File: config.mk
export PLATFORM = ihp-sg13g2
export DESIGN_NAME = ps2_keycode_rx_flat
export DESIGN_NICKNAME = d
export VERILOG_FILES = /design/src/rtl/ps2_keycode_rx_if.sv /design/src/rtl/ps2_keycode_rx.sv /design/src/flat_wrapper.sv
export SDC_FILE = /design/constraint.sdc
export NUM_CORES = 1
export LEC_CHECK = 0
export ABC_CLOCK_PERIOD_IN_PS = 3000
export CORE_MARGIN = 20
export CORE_UTILIZATION = 65
export DETAILED_ROUTE_END_ITERATION = 10
export DONT_BUFFER_PORTS = 1
export PLACE_DENSITY = 0.89
export SETUP_SLACK_MARGIN = 0.5
export SLEW_MARGIN = 20
export SYNTH_ARGS = -nofsm -noshare
export SYNTH_HDL_FRONTEND = slang
export SYNTH_SLANG_ARGS = --single-unit
File: constraint.sdc
create_clock -name clk -period 3 [get_ports clk]
set_clock_uncertainty 0.15 [all_clocks]
set_input_delay 0.6 -clock clk [delete_from_list [all_inputs] [get_ports clk]]
set_output_delay 0.6 -clock clk [all_outputs]
set_load 0.01 [all_outputs]
File: src/rtl/ps2_keycode_rx_if.sv
// PS/2 line and key-event bundle between the keyboard pins and the receiver.
// The receiver uses the slave modport and the line driver the master modport.
interface ps2_keycode_rx_if;
    logic        ps2_clk;
    logic        ps2_data;
    logic [31:0] keyCode;
    logic        key_valid;
    logic        frame_err;

    modport master (
        output ps2_clk,
        output ps2_data,
        input  keyCode,
        input  key_valid,
        input  frame_err
    );

    modport slave (
        input  ps2_clk,
        input  ps2_data,
        output keyCode,
        output key_valid,
        output frame_err
    );
endinterface

File: src/rtl/ps2_keycode_rx.sv
// PS/2 device-to-host receiver folding E0/F0 prefixes into 32-bit key events.
// Define PS2_RX_PARITY_CHECK_EN to reject frames that fail odd parity.
module ps2_keycode_rx #(
    parameter int unsigned FILTER_LEN     = 8,
    parameter int unsigned TIMEOUT_CYCLES = 130000
) (
    input  logic             clk,
    input  logic             rst,
    ps2_keycode_rx_if.slave  bus
);
    localparam int unsigned FLT_W = $clog2(FILTER_LEN + 1);
    localparam int unsigned TO_W  = $clog2(TIMEOUT_CYCLES + 1);

    typedef enum logic [1:0] {
        S_IDLE   = 2'd0,
        S_DATA   = 2'd1,
        S_PARITY = 2'd2,
        S_STOP   = 2'd3
    } state_e;

    logic             clk_meta_q, clk_sync_q, data_meta_q, data_sync_q;
    logic             flt_level_q, strobe_q;
    logic [FLT_W-1:0] flt_cnt_q;
    state_e           state_q, state_d;
    logic [7:0]       shift_q;
    logic [3:0]       bit_cnt_q;
    logic [TO_W-1:0]  to_cnt_q;
    logic             ext_q, brk_q;
    logic [31:0]      key_code_q;
    logic             key_valid_q, frame_err_q;
    logic             timeout_hit_c, shift_en_c, stop_c, parity_ok_c;
    logic             byte_ok_c, err_c, prefix_clr_c;

    // Synchronizers and saturating clock filter; strobe marks a filtered fall
    always_ff @(posedge clk) begin
        if (!rst) begin
            clk_meta_q  <= 1'b1;
            clk_sync_q  <= 1'b1;
            data_meta_q <= 1'b1;
            data_sync_q <= 1'b1;
            flt_level_q <= 1'b1;
            flt_cnt_q   <= '0;
            strobe_q    <= 1'b0;
        end else begin
            clk_meta_q  <= bus.ps2_clk;
            clk_sync_q  <= clk_meta_q;
            data_meta_q <= bus.ps2_data;
            data_sync_q <= data_meta_q;
            strobe_q    <= 1'b0;
            if (clk_sync_q != flt_level_q) begin
                if (flt_cnt_q == FLT_W'(FILTER_LEN - 1)) begin
                    flt_level_q <= clk_sync_q;
                    flt_cnt_q   <= '0;
                    strobe_q    <= flt_level_q;
                end else begin
                    flt_cnt_q <= flt_cnt_q + FLT_W'(1);
                end
            end else begin
                flt_cnt_q <= '0;
            end
        end
    end

    always_ff @(posedge clk) begin
        if (!rst) state_q <= S_IDLE;
        else      state_q <= state_d;
    end

    always_comb begin
        state_d       = state_q;
        timeout_hit_c = (state_q != S_IDLE) && !strobe_q &&
                        (to_cnt_q == TO_W'(TIMEOUT_CYCLES - 1));
        case (state_q)
            S_IDLE:   if (strobe_q && !data_sync_q) state_d = S_DATA;
            S_DATA:   if (strobe_q && bit_cnt_q == 4'd7) state_d = S_PARITY;
            S_PARITY: if (strobe_q) state_d = S_STOP;
            S_STOP:   if (strobe_q) state_d = S_IDLE;
            default:  state_d = S_IDLE;
        endcase
        if (timeout_hit_c) state_d = S_IDLE;
    end

`ifdef PS2_RX_PARITY_CHECK_EN
    logic parity_q;

    always_ff @(posedge clk) begin
        if (!rst)                                 parity_q <= 1'b0;
        else if (strobe_q && state_q == S_PARITY) parity_q <= data_sync_q;
    end

    assign parity_ok_c = ^{shift_q, parity_q};
`else
    assign parity_ok_c = 1'b1;
`endif

    always_comb begin
        shift_en_c   = strobe_q && (state_q == S_DATA);
        stop_c       = strobe_q && (state_q == S_STOP);
        byte_ok_c    = stop_c && data_sync_q && parity_ok_c;
        err_c        = stop_c && !(data_sync_q && parity_ok_c);
        prefix_clr_c = stop_c && !parity_ok_c;
    end

    // Deserializer datapath, timeout counter and byte assembler
    always_ff @(posedge clk) begin
        if (!rst) begin
            shift_q     <= '0;
            bit_cnt_q   <= '0;
            to_cnt_q    <= '0;
            ext_q       <= 1'b0;
            brk_q       <= 1'b0;
            key_code_q  <= '0;
            key_valid_q <= 1'b0;
            frame_err_q <= 1'b0;
        end else begin
            key_valid_q <= 1'b0;
            frame_err_q <= err_c;
            to_cnt_q    <= (state_q == S_IDLE || strobe_q) ? '0 : to_cnt_q + TO_W'(1);
            if (state_q == S_IDLE) bit_cnt_q <= '0;
            if (shift_en_c) begin
                shift_q   <= {data_sync_q, shift_q[7:1]};
                bit_cnt_q <= bit_cnt_q + 4'd1;
            end
            if (byte_ok_c) begin
                if (shift_q == 8'hE0) begin
                    ext_q <= 1'b1;
                end else if (shift_q == 8'hF0) begin
                    brk_q <= 1'b1;
                end else begin
                    key_code_q  <= {(brk_q ? 16'h00F0 : 16'h0000), (ext_q ? 8'hE0 : 8'h00), shift_q};
                    key_valid_q <= 1'b1;
                    ext_q       <= 1'b0;
                    brk_q       <= 1'b0;
                end
            end
            if (prefix_clr_c) begin
                ext_q <= 1'b0;
                brk_q <= 1'b0;
            end
        end
    end

    assign bus.keyCode   = key_code_q;
    assign bus.key_valid = key_valid_q;
    assign bus.frame_err = frame_err_q;
endmodule

File: src/flat_wrapper.sv
// flat-port wrapper written by rule: the top's interface ports become plain ports
module ps2_keycode_rx_flat 
#(
    parameter int unsigned FILTER_LEN     = 8,
    parameter int unsigned TIMEOUT_CYCLES = 130000
)
  (clk, rst, bus_ps2_clk, bus_ps2_data, bus_keyCode, bus_key_valid, bus_frame_err);
  ps2_keycode_rx_if bus_i ();
  input  logic clk;
  input  logic rst;
  input wire logic [$bits(bus_i.ps2_clk)-1:0] bus_ps2_clk;
  input wire logic [$bits(bus_i.ps2_data)-1:0] bus_ps2_data;
  output wire logic [$bits(bus_i.keyCode)-1:0] bus_keyCode;
  output wire logic [$bits(bus_i.key_valid)-1:0] bus_key_valid;
  output wire logic [$bits(bus_i.frame_err)-1:0] bus_frame_err;
  assign bus_i.ps2_clk = bus_ps2_clk;
  assign bus_i.ps2_data = bus_ps2_data;
  assign bus_keyCode = bus_i.keyCode;
  assign bus_key_valid = bus_i.key_valid;
  assign bus_frame_err = bus_i.frame_err;
  ps2_keycode_rx #(.FILTER_LEN(FILTER_LEN), .TIMEOUT_CYCLES(TIMEOUT_CYCLES)) u_core (.clk(clk), .rst(rst), .bus(bus_i));
endmodule
* After elaboration in Yosys (flattened, before gate mapping)
Cells that the tools add are included.
** Operators by class
- $add $sub $neg :: 3
- Multiplexer cells :: 13
- Equal/unequal tests :: 14
- Reductions and logical operators :: 24
- Bitwise gates (word level) :: 5
** Operator list (count)
- 17-bit by 1-bit adder with 17-bit output, second input constant :: 1
- 17-bit == test, second input constant :: 1
- 8-bit == test, second input constant :: 2
- 8-bit two-way mux :: 2
- 2-bit by 1-bit inequality test with 1-bit output, second input constant :: 5
- 4-bit by 1-bit adder with 4-bit output, second input constant :: 2
- 4-bit by 3-bit == test with 1-bit output, second input constant :: 2
- 1-bit logical AND :: 8
- 2-bit two-way mux :: 4
- 4-bit two-way mux :: 2
- 2-bit one-hot mux with 4 select lines :: 1
- 2-bit AND reduction :: 3
- 3-bit AND reduction :: 2
- 3-bit OR reduction :: 2
- 1-bit NOT :: 5
- 2-bit == test, second input constant :: 2
- 1-bit two-way mux :: 4
- 4-bit AND reduction :: 1
- 2-bit nonzero test :: 2
- 2-bit OR reduction :: 2
- 2-bit by 1-bit == test with 1-bit output, second input constant :: 1
- 1-bit logical NOT :: 2
- 2-bit logical NOT :: 1
- 1-bit logical OR :: 1
- 1-bit inequality test :: 1
** Word-level totals
- Output and inout bits :: 34
- Register bits after elaboration :: 77

* Depth between registers and ports, before layout
Gate-level depths: netlist (run 1).
- Depth after elaboration :: 5
- Mapped depth :: 6

* Worst setup path after synthesis (run 1)
Ideal clock, no wire load.
- Path kind :: input port to flip-flop
- Start :: input port rst
- End :: register u_core.to_cnt_q[8]
- Data required time :: 2.728 ns
- Arrival time :: 1.192 ns
- Cell stages on the path :: 6
- Path slack :: 1.537 ns
- Cells stage by stage :: buf_2 > inv_1 > or2_1 > buf_2 > buf_2 > nor2_1
** Between the ends
- Word-level cells in the longest chain between the ends :: 2
** RTL lines
- start, declared :: line flat_wrapper.sv:10 : input logic rst;
- 1-bit NOT (no source line)
- 2-bit OR reduction (no source line)
- end signal, assigned :: line ps2_keycode_rx.sv:118 : to_cnt_q <= (state_q == S_IDLE || strobe_q) ? '0 : to_cnt_q + TO_W'(1);
- end, declared :: line ps2_keycode_rx.sv:27 : logic [TO_W-1:0] to_cnt_q;
No other way between the ends.
A chain may end at the register's enable or synchronous reset.

* Worst setup path after layout (run 1)
- Start :: register u_core.strobe_q
- End :: register u_core.key_code_q[6] (netlist: u_core.bus.keyCode[6])
** Between the ends
- Word-level cells in the longest chain between the ends :: 3
** RTL lines
- start, declared :: line ps2_keycode_rx.sv:22 : logic flt_level_q, strobe_q;
- start signal, assigned :: line ps2_keycode_rx.sv:54 : strobe_q <= flt_level_q;
- 1-bit logical AND :: line ps2_keycode_rx.sv:98 : stop_c = strobe_q && (state_q == S_STOP);
- 1-bit logical AND :: line ps2_keycode_rx.sv:99 : byte_ok_c = stop_c && data_sync_q && parity_ok_c;
- 3-bit AND reduction (no source line)
- end signal, assigned :: line ps2_keycode_rx.sv:130 : key_code_q <= {(brk_q ? 16'h00F0 : 16'h0000), (ext_q ? 8'hE0 : 8'h00), shift_q};
- end, declared :: line ps2_keycode_rx.sv:29 : logic [31:0] key_code_q;
No other way between the ends.

==> results of run 1 <==
==> state kept, by name, summed over array words and instances, names as in the netlist, 2 cells and up <==
name                flops
u_core.flt_cnt_q        4
u_core.state_q          2
u_core.bus.keyCode     10
u_core.shift_q          8
u_core.bit_cnt_q        4
u_core.to_cnt_q        17
==> final cells by class <==
cell class              count  area (µm²)  area share
clock buffers               9         131      0.0253
multi-input cells         162        1650       0.319
clock inverters             1        5.44     0.00105
repair buffers             10        72.6      0.0140
tie cells                  72         523       0.101
inverters                  17        94.3      0.0183
flip-flops and latches     55        2690       0.522
==> final timing paths <==
kind                 startpoint  slack (ns)                     to  cells past startpoint
max             u_core.strobe_q        1.61  u_core.bus.keyCode[6]                      5
min          u_core.data_meta_q        0.12     u_core.data_sync_q                      1
max reg2reg     u_core.strobe_q        1.61  u_core.bus.keyCode[6]                      5
min reg2reg  u_core.data_meta_q        0.12     u_core.data_sync_q                      1
==> cells by family (layout without fill, tap and decap cells) <==
| group | after synthesis | after routing |
|---|---|---|
| simple gates | 104 | 104 |
| xor+xnor | 14 | 14 |
| buf+inv | 52 | 37 |
| compound gates | 34 | 34 |
| mux | 10 | 10 |
| other cells | 2 | 72 |
| flops | 55 | 55 |
==> layer usage <==
metal | vias up | GRT usage | wire length [µm]
Metal2 | 689 | 0.148 | 3430
Metal1 | 967 | - | -
Metal4 | 0 | 0.000896 | 110
Metal5 | - | 0 | 0
Metal3 | 24 | 0.0845 | 2590
==> power by group through the flow <==
stage          logic [mW]  registers, mW  clock network (mW)
6_report           0.0186          0.985               0.255
5_1_grt            0.0223          0.983               0.283
4_1_cts            0.0161          0.984               0.264
3_5_place_dp       0.0161          0.999                   0
3_3_place_gp       0.0160          0.999                   0
2_1_floorplan      0.0221          0.998                   0
==> layout by cell type (no fill, tap or decap), drive strengths merged <==
| master | instances |
|---|---|
| a21oi | 11 |
| a22oi | 2 |
| and2 | 12 |
| and4 | 5 |
| buf | 19 |
| dfrbpq | 55 |
| inv | 18 |
| mux2 | 10 |
| nand2 | 14 |
| nand2b | 4 |
| nand3 | 13 |
| nand3b | 1 |
| nand4 | 10 |
| nor2 | 28 |
| nor2b | 2 |
| nor3 | 4 |
| nor4 | 4 |
| o21ai | 21 |
| or2 | 1 |
| or3 | 5 |
| or4 | 1 |
| tiehi | 55 |
| tielo | 17 |
| xnor2 | 4 |
| xor2 | 10 |
==> worst max-delay path, stage by stage, from the launching register on <==
cell and delay, ns:
dfrbpq_1 0.27, and4_2 0.27, inv_2 0.05, o21ai_1 0.21
buf_1 0.23, o21ai_1 0.11
==> impl_metrics.yaml, run 1 <==
grt:
  grt_pass1_wl_mm: 10.1
  grt-ovfl-total: 0
  antenna_found_initial: 0
  grt_pass1_vias: 1763
  grt_max_degree: 28
  grt_usage: 0.0562
route:
  initialDrtViolationCount: 98
  totalWireLength_mm: 6.13
  via_per_inst: 5.15
  wire_per_inst_um: 18.8
  drc: 0
  drt_pass1_iterations: 4
  dr_total_vias: 1680
  ant_nets: 0
place:
  dpl_cell_area_mm2: 0.00503
  place_ws_ns: 1.62
  place_inst: 316
  gp_congestion: 0.511
  post-dp-hpwl_mm: 4.68
  portBuffers: 0
final_layout:
  insertedDiodeCount: 0
  syn2layout_area_growth_pct: 8.87
  nets: 331
  nFillCells: 273
  drive_gt1_frac: 0.0337
  fin_area_mm2: 0.00517
  final_util: 0.766
  final-instance-count-excl-fill: 326
yosys:
  yosysSeqAreaShare: 0.568
  synth-xor-area-share: 0.0428
  yosys.area.top_type: "dfrbpq_1"
  synth_area_mm2: 0.00474
  synth_most_common_cell: "dfrbpq_1"
  synth_compound_area_frac: 0.0658
  synth_comb_area_leader: "simple AND/OR/NAND/NOR gates"
  synth_top_area_share: 0.568
  yosys.area_share.simple: 0.200
  synth.avg_cell_area_um2: 17.5
  yosys_warnings: 1
  synth_common_cells: "dfrbpq_1, nor2_1, buf_1"
  synth_top_flop_cell: "dfrbpq_1"
  ys_seq_elements: 55
  netlist_top_cells_area: "dfrbpq_1, nor2_1, o21ai_1, buf_1, mux2_1"
  ys_types: 30
  syn_inst: 271
  synth.area.mux_share: 0.0382
die:
  core-area_mm2: 0.00674
  fp.dieH_um: 125
  die_x_um: 125
  io_pins: 38
  initial_core_util: 0.704
  taps: 0
  die_area_mm2: 0.0157
  rows: 21
critical_path:
  path_class: "flop to flop"
  crit_required_ns: 2.96
  crit_fanout: 8
  cp-end-kind: "flop"
  startpoint_type: "flop"
  arrival_ns: 1.35
pwr:
  netSwitchingFraction: 0.128
  power_frac_clock: 0.203
  power_mw: 1.26
  ir_drop_uv: 2220
  seq_power_share: 0.782
  p_leak_nw: 120
  p_comb_frac: 0.015
  internal-power_mw: 1.10
  powerDensity_mw_per_mm2: 244
  p_sw_mw: 0.161
sta:
  finalMaxSlewViolations: 0
  relSlewSlack: 0.882
  setup_viol: 0
  worst_slew_pin_slew_ns: 0.296
  layout_setup_ws_ns: 1.61
  hold_viol: 0
  drv_fanout: 0
  period_share: 0.463
  layout_min_cycle_time_ns: 1.39
  rsz0062_at_grt: "no"
  hold_ws_ns: 0.118
  setup_tns_ns: 0
  clock.fmax_mhz: 720
clock_network:
  clk_pin_slew_ns: 0.05
  cts_setup_buffers: 0
  holdBufCountCts: 0
  cts_max_path_buffers: 2
  cts_resized: 0
  clk_latency_ns: 0.23
  tritoncts.num_buffers: 9
  htreeDepth: 3
  cts_sinks: 55
  root_buffer: "buf_4"
  cts_tree: "done"
worst_hold_path:
  worstHoldPathType: "flop to flop"
outcome:
  status: "completed"
run:
  drv_cap: 0
Note: power is estimated with default switching activity, not from simulation.
==> run 2, diff against run 1 <==
--- a/config.mk
+++ b/config.mk
@@ -5,12 +5,13 @@
 export SDC_FILE = /design/constraint.sdc
 export NUM_CORES = 1
 export LEC_CHECK = 0
-export ABC_CLOCK_PERIOD_IN_PS = 3000
+export ABC_AREA = 1
+export ABC_CLOCK_PERIOD_IN_PS = 1400
 export CORE_MARGIN = 20
-export CORE_UTILIZATION = 65
+export CORE_UTILIZATION = 61
 export DETAILED_ROUTE_END_ITERATION = 10
 export DONT_BUFFER_PORTS = 1
-export PLACE_DENSITY = 0.89
+export PLACE_DENSITY = 0.85
 export SETUP_SLACK_MARGIN = 0.5
 export SLEW_MARGIN = 20
 export SYNTH_ARGS = -nofsm -noshare
==> constraint.sdc (replaced) <==
create_clock -name clk -period 1.4 [get_ports clk]
set_clock_uncertainty 0.15 [all_clocks]
set_input_delay 0.28 -clock clk [delete_from_list [all_inputs] [get_ports clk]]
set_output_delay 0.28 -clock clk [all_outputs]
set_load 0.01 [all_outputs]
==> run 2 against run 1 <==
Area after synthesis decreased by 5.6%. First-iteration DRC count grew to 3.3 times the previous value. Critical path depth up 1. Worst hold slack got worse by 0.11 ns. Sequential power increased by 110%. Flip-flop and latch count stayed put. Largest power group unchanged. Critical path type unchanged. Via count grew 38%. Sequential share of layout area fell by 6.9 points.
==> impl_metrics.yaml, run 2 <==
grt:
  antenna_found_initial: 0
  grt-busiest-layer: "Metal2"
  grt_pass1_vias: 2083
  grt_max_degree: 10
  grt_usage: 0.0759
  metal2_usage: 0.210
  grt-ovfl-total: 0
  grt_pass1_wl_mm: 13.5
  use_metal3: 0.103
  gr-usage-metal4: 0.00597
route:
  wire_per_inst_um: 27.0
  drc: 0
  totalWireLength_mm: 10.9
  initialDrtViolationCount: 324
  drt_pass1_iterations: 4
  dr_total_vias: 2324
  via_per_inst: 5.74
  ant_nets: 0
die:
  initial_core_util: 0.660
  fp.dieH_um: 126
  rows: 21
  taps: 0
  die_area_mm2: 0.0158
  io_pins: 38
  die_x_um: 126
  core-area_mm2: 0.00678
final_layout:
  nFillCells: 175
  largest_reg_flops: 17
  nets: 404
  regMostFlops: "u_core.to_cnt_q"
  drive_gt1_frac: 0.289
  final_cell_mix: "tiehi, buf_1, inv_1"
  insertedDiodeCount: 0
  layout_commonest_cell: "tiehi"
  syn2layout_area_growth_pct: 35.2
yosys:
  ys_seq_elements: 55
  synth.avg_cell_area_um2: 16.0
  synth_common_cells: "dfrbpq_1, inv_1, nor2_1"
  yosys_warnings: 1
  ys_types: 25
  synth_most_common_cell: "dfrbpq_1"
  syn_inst: 280
  yosysSeqAreaShare: 0.602
  synth_top_area_share: 0.602
  synth_top_flop_cell: "dfrbpq_1"
  yosys.area.top_type: "dfrbpq_1"
  synth_area_mm2: 0.00448
  netlist_top_cells_area: "dfrbpq_1, nor2_1, o21ai_1, inv_1, buf_1"
critical_path:
  reg2reg_slack_ns: 0.09
  cp-end-kind: "flop"
  crit_fanout: 6
  arrival_ns: 1.27
  cp_slowest_stage_delay_ns: 0.20
  reg2reg_from: "u_core.to_cnt_q[3]"
  cp_top_family: "simple AND/OR/NAND/NOR gates"
  startpoint_type: "flop"
  rr_worst_depth: 6
  crit_required_ns: 1.36
  path_class: "flop to flop"
  cp.buffers_inverters: 1
  critPathSlowestCell: "dfrbpq_1"
  r2r-end: "u_core.to_cnt_q[15]"
  crit_path_cell_trace: "inv_1 -> nor3_2 -> nand4_1 -> nor3_2 -> nand4_1 -> a21oi_1"
clock_network:
  htreeDepth: 3
  cts_sinks: 55
  cts_max_path_buffers: 2
  clk_latency_ns: 0.24
  root_buffer: "buf_4"
  cts_tree: "done"
  clk_pin_slew_ns: 0.06
  tritoncts.num_buffers: 9
run:
  drv_cap: 0
pwr:
  ir_drop_uv: 7620
  powerDensity_mw_per_mm2: 467
  p_leak_nw: 96.5
  power_mw: 2.83
sta:
  layout_min_cycle_time_ns: 1.31
  hold_ws_ns: 0.00517
  clock.fmax_mhz: 763
  finalMaxSlewViolations: 0
  setup_viol: 0
  period_share: 0.937
  relSlewSlack: 0.870
  worst_slew_pin_slew_ns: 0.327
  hold_viol: 0
  rsz0062_at_grt: "yes"
  drv_fanout: 0
place:
  portBuffers: 0
  post-dp-hpwl_mm: 4.79
  gp_congestion: 0.483
worst_hold_path:
  whs_path_depth: 2
  holdCritStartpoint: "rst"
  holdPathEnd: "u_core.bit_cnt_q[1]"
  worstHoldPathType: "primary input to flop"
outcome:
  status: "completed"
-- run 2: cell types whose count changed after synthesis, moves of 9 or more --
cell     change
and2_1      -11
xor2_1      -10
nand3_1      -9
nor3_1      +16
inv_1       +25
mux2_1      -10
nand2_1     +14
-- run 2: area by class of cell --
cell class	instances	area (µm²)	area share
Multi-Input combinational cell	151	1580	0.261
Tie cell	72	523	0.0863
Inverter	43	288	0.0476
Timing Repair Buffer	68	748	0.123
Sequential cell	55	2740	0.452
Clock inverter	1	5.44	0.000899
Clock buffer	15	174	0.0288
-- run 2: kinds of logic (layout without fill, tap and decap cells) --
| logic type | count (synthesis) | in the layout | synth area share |
|---|---|---|---|
| flops | 55 | 55 | 0.602 |
| buf+inv | 72 | 127 | 0.103 |
| compound gates | 45 | 45 | 0.0932 |
| simple gates | 106 | 106 | 0.199 |
| other cells | 2 | 72 | 0.00324 |
-- run 2: per-layer routing --
metal | vias to the layer above | wire, µm | share of wire
Metal1 | 1094 | - | -
Metal2 | 1055 | 5610 | 0.51
Metal3 | 169 | 4010 | 0.37
Metal4 | 6 | 1310 | 0.12
Metal5 | - | 13 | 0.0012
-- run 2: worst register-to-register path, stage by stage, from the launching register on --
cell and delay (ns):
dfrbpq_1 0.20, inv_1 0.06, nor3_2 0.11, nand4_1 0.17, nor3_2 0.20, nand4_1 0.20
a21oi_1 0.11
-- run 2: worst max path at each step --
stage / startpoint / endpoint / slack (ns) / depth (start not counted)
finish: u_core.to_cnt_q[3] / u_core.to_cnt_q[15] / 0.09 / 6
global route: u_core.to_cnt_q[3] / u_core.to_cnt_q[15] / -0.05 / 6
CTS: u_core.to_cnt_q[2] / u_core.to_cnt_q[12] / 0.13 / 8
detailed placement: u_core.state_q[1] / u_core.bus.keyCode[15] / 0.11 / 9
global placement: u_core.strobe_q / u_core.bus.keyCode[5] / 0.11 / 9
floorplan: u_core.to_cnt_q[0] / u_core.to_cnt_q[14] / 0.13 / 8
-- run 2: timing repair --
action / 4_1_cts / 5_1_grt
gates cloned: 0 / 0
setup buffers: 40 / 11
hold endpoints to repair: 15 / 0
hold buffers: 8 / 0
pin swaps: 25 / 14
setup endpoints to repair: 51 / 64
gates resized for setup: 49 / 25
-- run 2: power by group --
group          switching (mW)  internal [mW]  total (mW)
clock                   0.359          0.288       0.647
sequential            0.00221           2.11        2.11
combinational          0.0524         0.0213      0.0737
-- run 2: per-stage QoR --
stage / std cells / setup slack (ns) / utilization / instance area [µm²] / setup TNS (ns)
2_1_floorplan: 350 / 0.128 / - / 5250 / 0
4_1_cts: 393 / 0.131 / 0.863 / 5850 / 0
3_3_place_gp: 329 / 0.112 / 0.735 / 4980 / 0
6_report: 405 / 0.0886 / 0.893 / 6050 / 0
5_1_grt: 405 / -0.0496 / 0.893 / 6050 / -0.0877
3_5_place_dp: 329 / 0.112 / 0.735 / 4980 / 0
==> run 3, diff against run 2 <==
--- a/config.mk
+++ b/config.mk
@@ -8,10 +8,11 @@
 export ABC_AREA = 1
 export ABC_CLOCK_PERIOD_IN_PS = 1400
 export CORE_MARGIN = 20
-export CORE_UTILIZATION = 61
+export CORE_UTILIZATION = 38
 export DETAILED_ROUTE_END_ITERATION = 10
 export DONT_BUFFER_PORTS = 1
-export PLACE_DENSITY = 0.85
+export GPL_TIMING_DRIVEN = 0
+export PLACE_DENSITY = 0.58
 export SETUP_SLACK_MARGIN = 0.5
 export SLEW_MARGIN = 20
 export SYNTH_ARGS = -nofsm -noshare
==> run 3 against run 2 <==
Utilization down 31 points. Power fell by 1.1%. Largest cell class unchanged. Die area up 40%. Wire length fell by 26%. Fmax down 0.87%.
==> impl_metrics.yaml, run 3 (same netlist as run 2, synthesis figures left out) <==
outcome:
  status: "completed"
route:
  dr_wl_metal4_um: 30
  wire_per_inst_um: 18.5
  drt_pass1_iterations: 4
  dr_total_vias: 2002
  metal2_length_mm: 5.07
  via_per_inst: 4.56
  initialDrtViolationCount: 86
  wl_metal3_mm: 3.00
  drc: 0
  ant_nets: 0
  totalWireLength_mm: 8.10
critical_path:
  startpoint_type: "flop"
  cp_top_family: "simple AND/OR/NAND/NOR gates"
  crit_required_ns: 1.38
  arrival_ns: 1.30
  cpMostUsedCell: "nor3_2"
  cp-end-kind: "flop"
  critPathSlowestCell: "dfrbpq_2"
  cp_slowest_stage_delay_ns: 0.22
  crit_fanout: 5
  path_class: "flop to flop"
  crit_path_cell_trace: "inv_8 -> nor3_2 -> nand4_1 -> nor3_2 -> nand2_2 -> nor2b_2 -> buf_2 -> nor3_2"
  cp.buffers_inverters: 2
grt:
  grt-busiest-layer: "Metal2"
  grt-ovfl-total: 0
  grt_pass1_vias: 1949
  use_metal3: 0.0682
  metal2_usage: 0.130
  gr-usage-metal4: 0
  grt_max_degree: 9
  antenna_found_initial: 0
  grt_pass1_wl_mm: 11.8
  grt_usage: 0.0476
die:
  io_pins: 38
  die_x_um: 149
  die_area_mm2: 0.0221
  rows: 28
  initial_core_util: 0.392
  fp.dieH_um: 149
  core-area_mm2: 0.0114
  taps: 0
final_layout:
  fin_area_mm2: 0.00668
  final-instance-count-excl-fill: 439
  insertedDiodeCount: 0
  largest_reg_flops: 17
  drive_gt1_frac: 0.337
  syn2layout_area_growth_pct: 49.2
  final_cell_mix: "buf_1, tiehi, dfrbpq_1"
  layout_commonest_cell: "buf_1"
  final_util: 0.585
  nets: 439
  regMostFlops: "u_core.to_cnt_q"
pwr:
  p_leak_nw: 340
  internal-power_mw: 2.42
  ir_drop_uv: 6540
  netSwitchingFraction: 0.137
  powerDensity_mw_per_mm2: 419
  p_comb_frac: 0.027
  seq_power_share: 0.754
  power_frac_clock: 0.219
  p_sw_mw: 0.383
sta:
  setup_tns_ns: 0
  relSlewSlack: 0.907
  drv_fanout: 0
  setup_viol: 0
  worst_slew_pin_slew_ns: 0.234
  hold_viol: 0
  rsz0062_at_grt: "yes"
  period_share: 0.945
  layout_setup_ws_ns: 0.0771
  clock.fmax_mhz: 756
  finalMaxSlewViolations: 0
  layout_min_cycle_time_ns: 1.32
run:
  drv_cap: 0
clock_network:
  cts_sinks: 55
  htreeDepth: 3
  root_buffer: "buf_4"
  clk_pin_slew_ns: 0.05
  cts_tree: "done"
  tritoncts.num_buffers: 9
  clk_latency_ns: 0.24
  cts_max_path_buffers: 2
place:
  place_ws_ns: -0.117
  post-dp-hpwl_mm: 5.00
  place_inst: 356
  dpl_cell_area_mm2: 0.00529
  gp_congestion: 0.460
  portBuffers: 0
worst_hold_path:
  worstHoldPathType: "primary input to flop"
-- run 3: tightest hold or removal path, stage by stage --
cell and delay, ns:
buf_16 0.06, o21ai_1 0.04, a21oi_1 0.03
-- run 3: routing by layer --
| metal | up-vias | share of wire |
|---|---|---|
| Metal5 | - | 0 |
| Metal4 | 0 | 0.0037 |
| Metal3 | 10 | 0.37 |
| Metal2 | 831 | 0.63 |
| Metal1 | 1161 | - |
-- run 3: worst paths after layout --
kind	from	endpoint	slack [ns]	depth (start not counted)
worst max register to register	u_core.to_cnt_q[2]	u_core.to_cnt_q[12]	0.08	8
worst min-delay path	rst	u_core.shift_q[0]	0.05	3
worst max-delay path	u_core.to_cnt_q[2]	u_core.to_cnt_q[12]	0.08	8
worst min register to register	u_core.flt_cnt_q[0]	u_core.flt_cnt_q[0]	0.13	1
-- run 3: metrics by stage --
step | hold WS [ns] | power [mW]
2_1_floorplan | 0.0854 | 2.20
4_1_cts | 0.0452 | 2.82
6_report | 0.0531 | 2.80
3_3_place_gp | 0.106 | 2.20
5_1_grt | 0.0421 | 2.89
3_5_place_dp | 0.107 | 2.20
-- run 3: power by group through the flow --
stage	logic, mW	clock network [mW]	registers (mW)
final	0.0770	0.612	2.11
after global routing	0.0892	0.695	2.11
after CTS	0.0711	0.643	2.11
after detailed placement	0.0632	0	2.14
after global placement	0.0617	0	2.14
after floorplan	0.0565	0	2.14
-- run 3: final cells by class --
type / instances / area [µm²]
Buffer: 29 / 412
Fill cell: 609 / 4750
Clock inverter: 1 / 5.44
Timing Repair Buffer: 74 / 927
Tie cell: 72 / 523
Multi-Input combinational cell: 151 / 1610
Sequential cell: 55 / 2730
Clock buffer: 14 / 167
Inverter: 43 / 299
-- run 3: what timing repair did --
action | 4_1_cts | 5_1_grt
gates resized for setup | 67 | 56
pin swaps | 25 | 29
hold buffers | 2 | 0
setup buffers | 48 | 18
endpoints found under the setup margin | 56 | 64
endpoints found under the hold margin | 2 | 0
